[config.mk]
export PLATFORM = asap7
export DESIGN_NAME = rs232_send_fifo
export DESIGN_NICKNAME = d
export VERILOG_FILES = /design/src/rtl/rs232_pkg.sv /design/src/rtl/rs232_fifo.sv /design/src/rtl/rs232_send_fifo.sv
export SDC_FILE = /design/constraint.sdc
export NUM_CORES = 1
export LEC_CHECK = 0
export BUFFER_PORTS_ARGS = -buffer_cell BUFx2_ASAP7_75t_R
export CORE_MARGIN = 1
export CORE_UTILIZATION = 40
export CORNER = BC
export DETAILED_ROUTE_END_ITERATION = 12
export GPL_ROUTABILITY_DRIVEN = 0
export PLACE_DENSITY = 0.65
export SETUP_SLACK_MARGIN = 30.0
export SYNTH_ARGS = -nofsm -noshare
export SYNTH_HDL_FRONTEND = slang
export SYNTH_HIERARCHICAL = 1
export SYNTH_MINIMUM_KEEP_SIZE = 0
export SYNTH_SLANG_ARGS = --single-unit
[constraint.sdc]
# times in ps, capacitances in fF
create_clock -name clock -period 760 [get_ports clock]
set_input_delay 76 -clock clock [delete_from_list [all_inputs] [get_ports clock]]
set_output_delay 76 -clock clock [all_outputs]
set_load 2 [all_outputs]
[src/rtl/rs232_pkg.sv]
// rs232_pkg: shared FSM state encoding, parity modes and baud divisor helper for the RS232 sender
package rs232_pkg;

    typedef enum logic [2:0] {
        IDLE,
        START,
        DATA,
        PARITY,
        STOP,
        BREAK,
        BRKSTOP
    } state_t;

    localparam int PARITY_NONE = 0;
    localparam int PARITY_ODD  = 1;
    localparam int PARITY_EVEN = 2;

    // Clocks per bit, rounded to the nearest integer.
    function automatic int baud_divisor(input int clock_freq, input int baud_rate);
        return (clock_freq + baud_rate / 2) / baud_rate;
    endfunction

endpackage

[src/rtl/rs232_fifo.sv]
// rs232_fifo: synchronous FIFO, 2**LOG2 entries of WIDTH bits, head word always presented on dout
// Ports: clock, reset (async, active-high); push/din write side; pop/dout read side;
//        full, empty flags; level = occupancy (LOG2+1 bits).
module rs232_fifo #(
    parameter int WIDTH = 8,
    parameter int LOG2  = 4
) (
    input  logic             clock,
    input  logic             reset,
    input  logic             push,
    input  logic [WIDTH-1:0] din,
    input  logic             pop,
    output logic [WIDTH-1:0] dout,
    output logic             full,
    output logic             empty,
    output logic [LOG2:0]    level
);

    logic [WIDTH-1:0] r_mem [2**LOG2];
    logic [LOG2-1:0]  r_wr;
    logic [LOG2-1:0]  r_rd;
    logic [LOG2:0]    r_level;
    logic             w_push;
    logic             w_pop;

    assign w_pop  = pop && !empty;
    // A push while full is accepted only when a pop frees the slot in the same cycle.
    assign w_push = push && (!full || w_pop);
    assign full   = r_level[LOG2];
    assign empty  = r_level == '0;
    assign level  = r_level;
    assign dout   = r_mem[r_rd];

    always_ff @(posedge clock) begin
        if (w_push) r_mem[r_wr] <= din;
    end

    always_ff @(posedge clock or posedge reset) begin
        if (reset) begin
            r_wr    <= '0;
            r_rd    <= '0;
            r_level <= '0;
        end else begin
            if (w_push) r_wr <= r_wr + 1'b1;
            if (w_pop) r_rd <= r_rd + 1'b1;
            r_level <= r_level + {{LOG2{1'b0}}, w_push} - {{LOG2{1'b0}}, w_pop};
        end
    end

endmodule

[src/rtl/rs232_send_fifo.sv]
// rs232_send_fifo: FIFO-buffered UART transmitter with configurable frame and RTS_n flow control
// Ports: clock, reset (async, active-high); data/valid/ready enqueue handshake;
//        txd serial line (idle high); rts_n peer flow control (active low, asynchronous);
//        busy = frame in progress; level = FIFO occupancy.
// Build option RS232_SEND_BREAK_EN adds input brk, which holds the line low (break) from IDLE.
module rs232_send_fifo #(
    parameter int CLOCK_FREQ = 133000000,
    parameter int BAUD_RATE  = 12000000,
    parameter int DATA_BITS  = 8,
    parameter int PARITY     = 0,
    parameter int STOP_BITS  = 1,
    parameter int FIFO_LOG2  = 4
) (
    input  logic                 clock,
    input  logic                 reset,
    input  logic [DATA_BITS-1:0] data,
    input  logic                 valid,
    output logic                 ready,
    output logic                 txd,
    input  logic                 rts_n,
`ifdef RS232_SEND_BREAK_EN
    input  logic                 brk,
`endif
    output logic                 busy,
    output logic [FIFO_LOG2:0]   level
);

    import rs232_pkg::*;

    localparam int             DIVISOR   = baud_divisor(CLOCK_FREQ, BAUD_RATE);
    localparam int             CW        = $clog2(DIVISOR);
    localparam logic [CW-1:0]  DIV_LAST  = CW'(DIVISOR - 1);
    localparam logic [3:0]     DATA_LAST = 4'(DATA_BITS - 1);
    localparam logic [3:0]     STOP_LAST = 4'(STOP_BITS - 1);
    localparam logic           PAR_INV   = (PARITY == PARITY_ODD);

    if (DIVISOR < 2) begin : g_div_chk
        $error("rs232_send_fifo: DIVISOR must be >= 2");
    end

    state_t               r_state;
    logic [CW-1:0]        r_cnt;
    logic [3:0]           r_bit;
    logic [DATA_BITS-1:0] r_shift;
    logic                 r_par;
    logic                 r_txd;
    logic                 r_rts_m;
    logic                 r_rts;
    logic [DATA_BITS-1:0] w_head;
    logic                 w_full;
    logic                 w_empty;
    logic                 w_tick;
    logic                 w_last_stop;
    logic                 w_brk;
    logic                 w_pop;

`ifdef RS232_SEND_BREAK_EN
    assign w_brk = brk;
`else
    assign w_brk = 1'b0;
`endif

    rs232_fifo #(.WIDTH(DATA_BITS), .LOG2(FIFO_LOG2)) u_fifo (
        .clock (clock),
        .reset (reset),
        .push  (valid),
        .din   (data),
        .pop   (w_pop),
        .dout  (w_head),
        .full  (w_full),
        .empty (w_empty),
        .level (level)
    );

    assign ready       = !w_full;
    assign txd         = r_txd;
    assign busy        = r_state != IDLE;
    assign w_tick      = r_cnt == DIV_LAST;
    assign w_last_stop = r_state == STOP && w_tick && r_bit == STOP_LAST;
    // Popping the head is the IDLE->START (or STOP->START back-to-back) decision itself.
    assign w_pop       = !w_empty && !r_rts && !w_brk && (r_state == IDLE || w_last_stop);

    // Reset to 1 so nothing is sent until the peer has been seen low for two clocks.
    always_ff @(posedge clock or posedge reset) begin
        if (reset) begin
            r_rts_m <= 1'b1;
            r_rts   <= 1'b1;
        end else begin
            r_rts_m <= rts_n;
            r_rts   <= r_rts_m;
        end
    end

    always_ff @(posedge clock or posedge reset) begin
        if (reset) begin
            r_state <= IDLE;
            r_cnt   <= '0;
            r_bit   <= '0;
            r_shift <= '0;
            r_par   <= 1'b0;
            r_txd   <= 1'b1;
        end else begin
            // Held at 0 in IDLE and cleared on every tick, so each state starts a fresh bit period.
            r_cnt <= (r_state == IDLE || w_tick) ? '0 : r_cnt + 1'b1;
            if (w_pop) begin
                r_state <= START;
                r_txd   <= 1'b0;
                r_shift <= w_head;
                r_par   <= ^w_head ^ PAR_INV;
            end else begin
                case (r_state)
`ifdef RS232_SEND_BREAK_EN
                    IDLE: if (w_brk) begin
                        r_state <= BREAK;
                        r_txd   <= 1'b0;
                    end
                    BREAK: if (!w_brk) begin
                        r_state <= BRKSTOP;
                        r_cnt   <= '0;
                        r_bit   <= '0;
                        r_txd   <= 1'b1;
                    end
                    BRKSTOP: if (w_tick) begin
                        if (r_bit != STOP_LAST) r_bit <= r_bit + 1'b1;
                        else r_state <= IDLE;
                    end
`endif
                    START: if (w_tick) begin
                        r_state <= DATA;
                        r_bit   <= '0;
                        r_txd   <= r_shift[0];
                        r_shift <= r_shift >> 1;
                    end
                    DATA: if (w_tick) begin
                        if (r_bit != DATA_LAST) begin
                            r_bit   <= r_bit + 1'b1;
                            r_txd   <= r_shift[0];
                            r_shift <= r_shift >> 1;
                        end else if (PARITY != PARITY_NONE) begin
                            r_state <= rs232_pkg::PARITY;
                            r_txd   <= r_par;
                        end else begin
                            r_state <= STOP;
                            r_bit   <= '0;
                            r_txd   <= 1'b1;
                        end
                    end
                    rs232_pkg::PARITY: if (w_tick) begin
                        r_state <= STOP;
                        r_bit   <= '0;
                        r_txd   <= 1'b1;
                    end
                    STOP: if (w_tick) begin
                        if (r_bit != STOP_LAST) r_bit <= r_bit + 1'b1;
`ifdef RS232_SEND_BREAK_EN
                        else if (w_brk) begin
                            r_state <= BREAK;
                            r_txd   <= 1'b0;
                        end
`endif
                        else r_state <= IDLE;
                    end
                    default: r_state <= IDLE;
                endcase
            end
        end
    end

endmodule

==> impl_metrics.csv, run 1 <==
group,metric,value,unit
yosys,ys_ff_latch,163,
route,drc,0,
die,dieArea,368,um^2
placement,hpwl,1.34,mm
die,ios,20,
route,viasPerCell,7.29,
sta,fin_crit,340,ps
clock_network,numCtsBuffers,17,
sta,setup_slack,420,ps
die,rows,63,
final_layout,utilization,42.5,%
worst_setup_path,crit_start,"r_bit[0]",
die,core_area,291,um^2
yosys,avgSynthCellArea,0.133,um^2
pwr,powerDensity,9370,nW/um^2
global_route,grt_first_pass_wirelength,3.30,mm
final_layout,diodes,0,
sta,setup_violations,0,
final_layout,fill_cells,1412,
global_route,track_usage,7.13,%
route,m3_length,986,um
hold_path,holdCritStartpoint,"rts_n",
hold_path,whs_path_depth,1,
clock_network,cts_hold_buf,0,
final_layout,fin_nets,899,
clock_network,clock-root-buffer,"BUFx4",
placement,place_area,117,um^2
job,cap_violations,0,
worst_setup_path,r2r_slack,420,ps
die,initial_core_util,40.5,%
worst_setup_path,setup.worst_path.class,"reg2reg",
route,dr.pass1.iters,4,
yosys,synth_area,118,um^2
clock_network,clock_sinks,163,
placement,port_buffers,19,
final_layout,area_delta_synth_final,4.74,%
sta,slew_headroom,48.9,%
clock_network,clk_pin_slew,12,ps
worst_setup_path,crit_chain,"AND4x1, AND5x1, OA21x2, OA21x2, AND2x2, OAI21x1, FAx1, XNOR2x2, XNOR2x2",
die,die_w,19.2,um
route,routed-via-count,7471,
sta,tns,0,ps
sta,max_slew.worst_pin.slew,164,ps
global_route,grt_overflow,0,
outcome,run_status,"finished, final reports clean",
sta,min_period_over_period,44.7,%
sta,rsz0062_at_grt,"no",
worst_setup_path,cp-endpoint,"u_fifo/level[2]",
final_layout,seqCellArea,50.6,um^2
worst_setup_path,rr_endpoint,"u_fifo/level[2]",
worst_setup_path,cp_slowest_cell,"DFFASRHQNx1",
route,routedWlPerCell,2.07,um
yosys,async_flop_share,21.5,%
clock_network,cts_tree,"done",
worst_setup_path,start_kind,"flip-flop",
die,chipHeight,19.2,um
route,wl_m4,164,um
worst_setup_path,crit_fanout,20,
pwr,peakVddDrop,3.24,mV
sta,clock_skew,6.61,ps
yosys,yosysSeqAreaShare,42.9,%
pwr,p_leak,77.8,nW
sta,drv_slew,0,
clock_network,cts_htree_levels,4,
route,drt_wl_total,2.12,mm
route,ant_nets,0,
worst_setup_path,max_stage_delay,62,ps
placement,place_ws,429,ps
yosys,synth_cell_types,36,
worst_setup_path,arrival,388,ps
clock_network,clk_latency,66,ps
hold_path,hold_class,"in2reg",
final_layout,multiInputGateArea,54.5,um^2
clock_network,clk_path_buf_depth,2,
global_route,grt_pass1_vias,6406,
final_layout,final_area,124,um^2
final_layout,drive_above_1_share,26.4,%
final_layout,final_cells,1025,
sta,hold_viol_final,0,
worst_setup_path,cp-end-kind,"flip-flop",
global_route,grt_max_degree,67,
clock_network,post-cts-setup-buffers,0,
yosys,netlist_instances,886,
clock_network,cts_resized,0,
yosys,dominantRegCellSynth,"DFFHQNx1",
worst_setup_path,reg2reg_depth,9,
placement,dp_cells,993,
worst_setup_path,r2r_start,"r_bit[0]",
worst_setup_path,required,808,ps
sta,fmax,2940,MHz
route,drtIter0Drc,193,
yosys,yosys_warnings,33,
route,wl_m2,931,um
==> Yosys cell counts, types with 3 or more instances <==
cell / number / area, um^2
OR3x1: 16 / 1.40
XNOR2x2: 7 / 1.12
AND2x2: 5 / 0.437
DFFASRHQNx1: 35 / 13.3
BUFx3: 10 / 0.875
BUFx12f: 6 / 1.57
AOI21x1: 4 / 0.467
BUFx6f: 22 / 3.21
OR2x2: 4 / 0.350
OA211x2: 69 / 8.05
AND3x1: 17 / 1.49
NOR2x1: 65 / 5.69
BUFx2: 35 / 2.55
AO32x1: 3 / 0.350
NAND2x1: 135 / 11.8
OR5x1: 8 / 0.933
AO21x2: 13 / 1.33
INVx1: 104 / 4.55
OR4x1: 12 / 1.22
AND5x2: 4 / 1.17
AO21x1: 64 / 5.60
OA21x2: 70 / 7.14
DFFHQNx1: 128 / 37.3
AO22x1: 9 / 1.18
OAI21x1: 5 / 0.583
AND4x1: 16 / 1.63
OA33x2: 8 / 1.17
==> worst max-delay path: cells and delay by family (launching register included) <==
family | cells | cell delay [ps]
adder cells (fa/ha/maj) | 1 | 27
flip-flops | 1 | 62
XOR/XNOR | 2 | 50
AO/OA/AOI/OAI | 3 | 85
AND/OR/NAND/NOR | 3 | 91
==> per-layer routing <==
metal | vias to the layer above | share of wire, % | track usage (%)
M3 | 335 | 47 | 13.4
M5 | 0 | 1.8 | 1.74
M6 | 0 | 0 | 0
M7 | - | 0 | 0
M1 | 2937 | - | -
M4 | 43 | 7.7 | 2.15
M2 | 4156 | 44 | 17.7
==> metrics by stage <==
stage	power (mW)	hold slack, ps
after global placement	0.824	32.0
after global routing	1.19	6.87
final	1.16	11.7
after floorplan	0.807	30.8
after CTS	1.16	8.83
after detailed placement	0.826	31.8
==> how the worst min path moves through the flow <==
| stage | endpoint | slack [ps] |
|---|---|---|
| floorplan | r_rts | 31 |
| detailed placement | r_rts | 32 |
| global route | r_rts_m | 7 |
| finish | r_rts_m | 12 |
| global placement | r_rts | 32 |
| CTS | r_rts_m | 9 |
==> cell type report <==
| type | instances | area share (%) |
|---|---|---|
| Sequential cell | 163 | 40.9 |
| Inverter | 105 | 3.73 |
| Clock inverter | 10 | 1.77 |
| Tie cell | 35 | 1.24 |
| Tap cell | 126 | 2.97 |
| Clock buffer | 22 | 4.00 |
| Timing Repair Buffer | 21 | 1.26 |
| Multi-Input combinational cell | 543 | 44.1 |
==> registers in the layout, indices dropped and copies added, names as in the netlist <==
register,count
r_rts_m,1
u_fifo/level,5
u_fifo/r_rd,4
r_shift,8
r_bit,4
u_fifo/r_mem,128
u_fifo/r_wr,4
txd,1
r_rts,1
r_state,3
r_cnt,4
==> logic make-up after synthesis <==
group | count (synthesis) | share of synthesized area [%]
AOI/OAI and AO/OA | 248 | 22.3
buffers and inverters | 178 | 10.9
xor gates and xnor gates | 10 | 1.37
DFF | 163 | 42.9
other | 2 | 0.0741
and+or+nand+nor | 284 | 22.4
adders and majority gates | 1 | 0.173
==> power breakdown <==
group / switching, mW / internal (mW)
logic: 0.108 / 0.159
registers: 0.0827 / 0.466
clock network: 0.145 / 0.198
total: 0.336 / 0.823
==> layout by cell type (no fill, tap or decap), types with 17 or more instances in the layout <==
master,n
OA211x2,69
BUFx2,19
AO21x1,64
TIEHIx1,35
NOR2x1,65
NAND2x1,135
INVx1,104
AND3x1,17
DFFASRHQNx1,35
OA21x2,70
DFFHQNx1,128
No activity file was read; power rests on OpenSTA's default activity.
==> run 2, diff against run 1 <==
--- a/config.mk
+++ b/config.mk
@@ -11,7 +11,7 @@
 export CORNER = BC
 export DETAILED_ROUTE_END_ITERATION = 12
 export GPL_ROUTABILITY_DRIVEN = 0
-export PLACE_DENSITY = 0.65
+export PLACE_DENSITY = 0.67
 export SETUP_SLACK_MARGIN = 30.0
 export SYNTH_ARGS = -nofsm -noshare
 export SYNTH_HDL_FRONTEND = slang
==> constraint.sdc (replaced) <==
# times in ps, capacitances in fF
create_clock -name clock -period 299 [get_ports clock]
set_input_delay 29.9 -clock clock [delete_from_list [all_inputs] [get_ports clock]]
set_output_delay 29.9 -clock clock [all_outputs]
set_load 2 [all_outputs]
==> run 2 against run 1 <==
Compared with the run above:
- global-route usage rose by 0.17 points
- fmax rose by 24%
- via count rose by 2.9%
- critical endpoint unchanged
- largest cell class unchanged
==> impl_metrics.csv, run 2 (same netlist as run 1, synthesis figures left out) <==
group,metric,value,unit
outcome,run_status,"finished, final reports clean",
global_route,track_usage,7.30,%
final_layout,layout_commonest_cell,"DFFHQNx1",
sta,max_slew.worst_pin.slew,139,ps
final_layout,largest_reg_flops,128,
route,m3_length,1.08,mm
route,wl_m2,960,um
global_route,grt_pass1_vias,6606,
worst_setup_path,setup.worst_path.class,"reg2reg",
global_route,grt_first_pass_wirelength,3.41,mm
clock_network,clk_path_buf_depth,2,
worst_setup_path,required,350,ps
die,die_w,19.2,um
pwr,power,2.93,mW
sta,min_period_over_period,91.6,%
worst_setup_path,cp-end-kind,"flip-flop",
die,ios,20,
job,cap_violations,0,
hold_path,hold_class,"in2reg",
sta,slew_headroom,56.4,%
sta,hold_viol_final,0,
worst_setup_path,r2r_start,"u_fifo/level[4]",
sta,fin_hold_ws,1.98,ps
final_layout,area_delta_synth_final,9.86,%
clock_network,numCtsBuffers,17,
sta,fin_crit,274,ps
global_route,grt_max_degree,84,
placement,place_ws,8.55,ps
final_layout,fin_nets,956,
pwr,peakVddDrop,8.87,mV
sta,setup_slack,25.3,ps
die,core_area,291,um^2
final_layout,utilization,44.5,%
die,dieArea,368,um^2
route,drc,0,
worst_setup_path,arrival,325,ps
route,routedWlPerCell,2.07,um
route,drtIter0Drc,182,
worst_setup_path,r2r_slack,25,ps
route,dr.pass1.iters,3,
die,initial_core_util,40.5,%
pwr,p_leak,87.8,nW
worst_setup_path,crit_fanout,6,
route,wl_m4,165,um
clock_network,cts_htree_levels,4,
clock_network,cts_tree,"done",
route,ant_nets,0,
route,routed-via-count,7690,
sta,setup_violations,0,
final_layout,fill_cells,1409,
clock_network,clk_pin_slew,15,ps
die,chipHeight,19.2,um
sta,drv_slew,0,
worst_setup_path,reg2reg_depth,11,
worst_setup_path,cp-endpoint,"u_fifo/level[2]",
placement,hpwl,1.43,mm
clock_network,clk_latency,64,ps
final_layout,mostFrequentLayoutCells,"DFFHQNx1, NAND2x1, INVx1",
clock_network,clock_sinks,163,
sta,clock_skew,4.22,ps
pwr,powerDensity,22600,nW/um^2
global_route,grt_overflow,0,
final_layout,drive_above_1_share,32.9,%
final_layout,diodes,0,
worst_setup_path,rr_endpoint,"u_fifo/level[2]",
sta,tns,0,ps
placement,port_buffers,19,
die,rows,63,
clock_network,clock-root-buffer,"BUFx4",
route,viasPerCell,7.11,
worst_setup_path,crit_start,"u_fifo/level[4]",
final_layout,largest_register,"u_fifo/r_mem",
sta,fmax,3650,MHz
sta,rsz0062_at_grt,"yes",
route,drt_wl_total,2.25,mm
worst_setup_path,start_kind,"flip-flop",
run 2: area by class of cell:
class	instances	area [um^2]	area share (%)
inverters	105	4.64	3.58
well taps	126	3.67	2.83
tie cells	35	1.53	1.18
repair buffers	77	7.76	5.98
multi-input cells	544	55.9	43.1
clock inverters	11	1.33	1.02
clock buffers	21	4.23	3.26
flip-flops and latches	163	50.6	39.0
run 2: worst min-delay path by stage:
| stage | from | end | slack, ps | cells after the start |
|---|---|---|---|---|
| floorplan | rts_n | r_rts_m | 20 | 0 |
| global placement | rts_n | r_rts_m | 31 | 1 |
| detailed placement | rts_n | r_rts_m | 31 | 1 |
| CTS | data[4] | u_fifo/r_mem[0][4] | 0.9 | 2 |
| global route | data[6] | u_fifo/r_mem[1][6] | 0.6 | 2 |
| finish | data[6] | u_fifo/r_mem[3][6] | 2 | 2 |
run 2: layer usage:
| layer | GRT usage (%) | up-vias | part of all wire, % |
|---|---|---|---|
| M1 | - | 3053 | - |
| M2 | 18.3 | 4282 | 43 |
| M3 | 14.1 | 327 | 48 |
| M4 | 1.79 | 28 | 7.3 |
| M5 | 1.45 | 0 | 1.5 |
| M6 | 0 | 0 | 0 |
| M7 | 0 | - | 0 |
run 2: power by group:
part	switching [mW]	total [mW]	internal, mW
registers	0.199	1.38	1.19
clock network	0.354	0.777	0.423
logic	0.318	0.770	0.452
total	0.871	2.93	2.06
run 2: timing repair:
| item | in CTS | in global routing |
|---|---|---|
| endpoints found under the setup margin | 6 | 129 |
| hold buffers | 8 | 1 |
| gates resized for setup | 3 | 31 |
| cloned | 0 | 3 |
| setup buffers | 8 | 12 |
| pin swaps | 8 | 9 |
| endpoints found under the hold margin | 18 | 3 |
run 2: critical path: stages (launching register included):
cell         delay [ps]
DFFASRHQNx1          44
AND5x2               28
INVx1                 7
AND4x1               25
OA21x2               22
BUFx6f               16
OA21x2               19
AND2x4               14
OAI21x1               9
FAx1                 25
XNOR2x2              30
XNOR2x2              20
run 2: through the flow:
stage,area [um^2],cells
6_report,130,1082
5_1_grt,130,1082
4_1_cts,128,1066
3_5_place_dp,120,1018
3_3_place_gp,120,1018
2_1_floorplan,121,919
==> run 3, diff against run 2 <==
--- a/config.mk
+++ b/config.mk
@@ -6,12 +6,14 @@
 export NUM_CORES = 1
 export LEC_CHECK = 0
 export BUFFER_PORTS_ARGS = -buffer_cell BUFx2_ASAP7_75t_R
+export CORE_ASPECT_RATIO = 0.9
 export CORE_MARGIN = 1
 export CORE_UTILIZATION = 40
 export CORNER = BC
 export DETAILED_ROUTE_END_ITERATION = 12
 export GPL_ROUTABILITY_DRIVEN = 0
 export PLACE_DENSITY = 0.67
+export RECOVER_POWER = 50
 export SETUP_SLACK_MARGIN = 30.0
 export SYNTH_ARGS = -nofsm -noshare
 export SYNTH_HDL_FRONTEND = slang
==> run 3 against run 2 <==
Compared with the run above:
- fmax down 2.5%
- register-to-register slack worse by 7 ps
- sequential power about the same
- combinational power down 4.7%
- core utilization down 0.74 points
- non-clock buffer count down 1
- total power up 1.4%
- critical path type unchanged
==> impl_metrics.csv, run 3 (same netlist as run 1, synthesis figures left out) <==
group,metric,value,unit
final_layout,area_delta_synth_final,8.41,%
worst_setup_path,start_kind,"flip-flop",
clock_network,clk_pin_slew,15,ps
final_layout,mostFrequentLayoutCells,"DFFHQNx1, NAND2x1, INVx1",
global_route,grt_pass1_vias,6584,
die,die_w,20.1,um
die,dieArea,368,um^2
route,routedWlPerCell,2.04,um
pwr,powerDensity,23200,nW/um^2
final_layout,layout_commonest_cell,"DFFHQNx1",
sta,hold_viol_final,0,
clock_network,clock-root-buffer,"BUFx4",
hold_path,whs_path_depth,2,
route,dr.pass1.iters,4,
worst_setup_path,required,358,ps
sta,slew_headroom,55.3,%
final_layout,drive_above_1_share,32.5,%
final_layout,largest_register,"u_fifo/r_mem",
worst_setup_path,reg2reg_depth,9,
sta,fin_crit,281,ps
sta,drv_slew,0,
job,cap_violations,0,
sta,tns,0,ps
route,viasPerCell,7.14,
sta,fin_hold_ws,2.53,ps
worst_setup_path,setup.worst_path.class,"reg2reg",
die,chipHeight,18.3,um
clock_network,clk_path_buf_depth,2,
route,ant_nets,0,
clock_network,cts_tree,"done",
hold_path,hold_class,"in2reg",
global_route,grt_overflow,0,
sta,rsz0062_at_grt,"yes",
pwr,peakVddDrop,6.11,mV
clock_network,cts_htree_levels,4,
clock_network,numCtsBuffers,17,
route,routed-via-count,7664,
die,rows,60,
route,drt_wl_total,2.20,mm
placement,port_buffers,19,
pwr,p_leak,84.5,nW
sta,setup_violations,0,
worst_setup_path,cp_slowest_cell,"DFFASRHQNx1",
worst_setup_path,crit_fanout,19,
route,drtIter0Drc,249,
clock_network,clock_sinks,163,
sta,clock_skew,4.12,ps
outcome,run_status,"finished, final reports clean",
die,core_area,292,um^2
global_route,grt_first_pass_wirelength,3.42,mm
sta,fmax,3560,MHz
clock_network,clk_latency,64,ps
final_layout,diodes,0,
final_layout,largest_reg_flops,128,
worst_setup_path,cp-end-kind,"flip-flop",
sta,max_slew.worst_pin.slew,143,ps
route,drc,0,
global_route,track_usage,7.27,%
worst_setup_path,max_stage_delay,44,ps
placement,hpwl,1.39,mm
final_layout,fill_cells,1396,
worst_setup_path,arrival,340,ps
global_route,grt_max_degree,62,
sta,min_period_over_period,93.9,%
die,ios,20,
die,initial_core_util,40.4,%
final_layout,fin_nets,954,
worst_setup_path,crit_chain,"AND4x1, AND5x1, OA21x2, OA21x2, BUFx2, AND5x1, BUFx2, NOR2x1, AO21x2",
==> run 3: final cells by class <==
cell class | count | area (um^2) | area share, %
Timing Repair Buffer | 76 | 6.09 | 4.76
Sequential cell | 163 | 50.6 | 39.5
Clock buffer | 26 | 5.32 | 4.16
Tap cell | 120 | 3.50 | 2.73
Clock inverter | 6 | 0.816 | 0.638
Inverter | 105 | 4.61 | 3.60
Tie cell | 35 | 1.53 | 1.20
Multi-Input combinational cell | 543 | 55.5 | 43.4
==> run 3: worst max-delay path, delay by kind of cell (launching register included) <==
family                 cells  cell delay, ps
and+or+nand+nor            4             106
buffers and inverters      2              59
AOI/OAI and AO/OA          3              59
DFF                        1              44
==> run 3: final timing paths <==
check                                           to  startpoint  slack (ps)
worst min register to register               r_rts     r_rts_m          32
worst max register to register  u_fifo/r_mem[0][6]    r_bit[2]          18
max in group asynchronous                      txd       reset         226
min in group asynchronous          u_fifo/level[3]       reset          10
worst min-delay path            u_fifo/r_mem[3][6]     data[6]           3
worst max-delay path            u_fifo/r_mem[0][6]    r_bit[2]          18
==> run 3: layer usage <==
| layer | vias to the layer above | wire [um] | track usage (%) |
|---|---|---|---|
| M1 | 3047 | - | - |
| M2 | 4243 | 960 | 18.3 |
| M3 | 326 | 1040 | 13.6 |
| M4 | 44 | 151 | 1.92 |
| M5 | 2 | 43 | 1.89 |
| M6 | 2 | 0 | 0 |
| M7 | - | 2 | 0 |
==> run 3: power breakdown <==
part | switching [mW] | internal, mW
logic | 0.302 | 0.432
clock network | 0.337 | 0.511
registers | 0.204 | 1.19
==> run 3: stage by stage <==
| stage | total power, mW | setup WS, ps | cells | instance area [um^2] | util, % |
|---|---|---|---|---|---|
| finish | 2.97 | 18.3 | 1074 | 128 | 43.8 |
| global route | 3.05 | 14.6 | 1074 | 128 | 43.8 |
| CTS | 2.98 | 30.0 | 1064 | 128 | 43.7 |
| detailed placement | 2.14 | 10.7 | 1015 | 120 | 41.1 |
| global placement | 2.13 | 14.3 | 1015 | 120 | 41.1 |
| floorplan | 2.07 | -12.9 | 919 | 121 | - |
==> run 3: what timing repair did <==
action	4_1_cts	5_1_grt
setup endpoints to repair	2	39
setup buffers	9	7
resized for setup	2	0
pin swaps	6	6
hold buffers	8	3
hold endpoints to repair	17	3
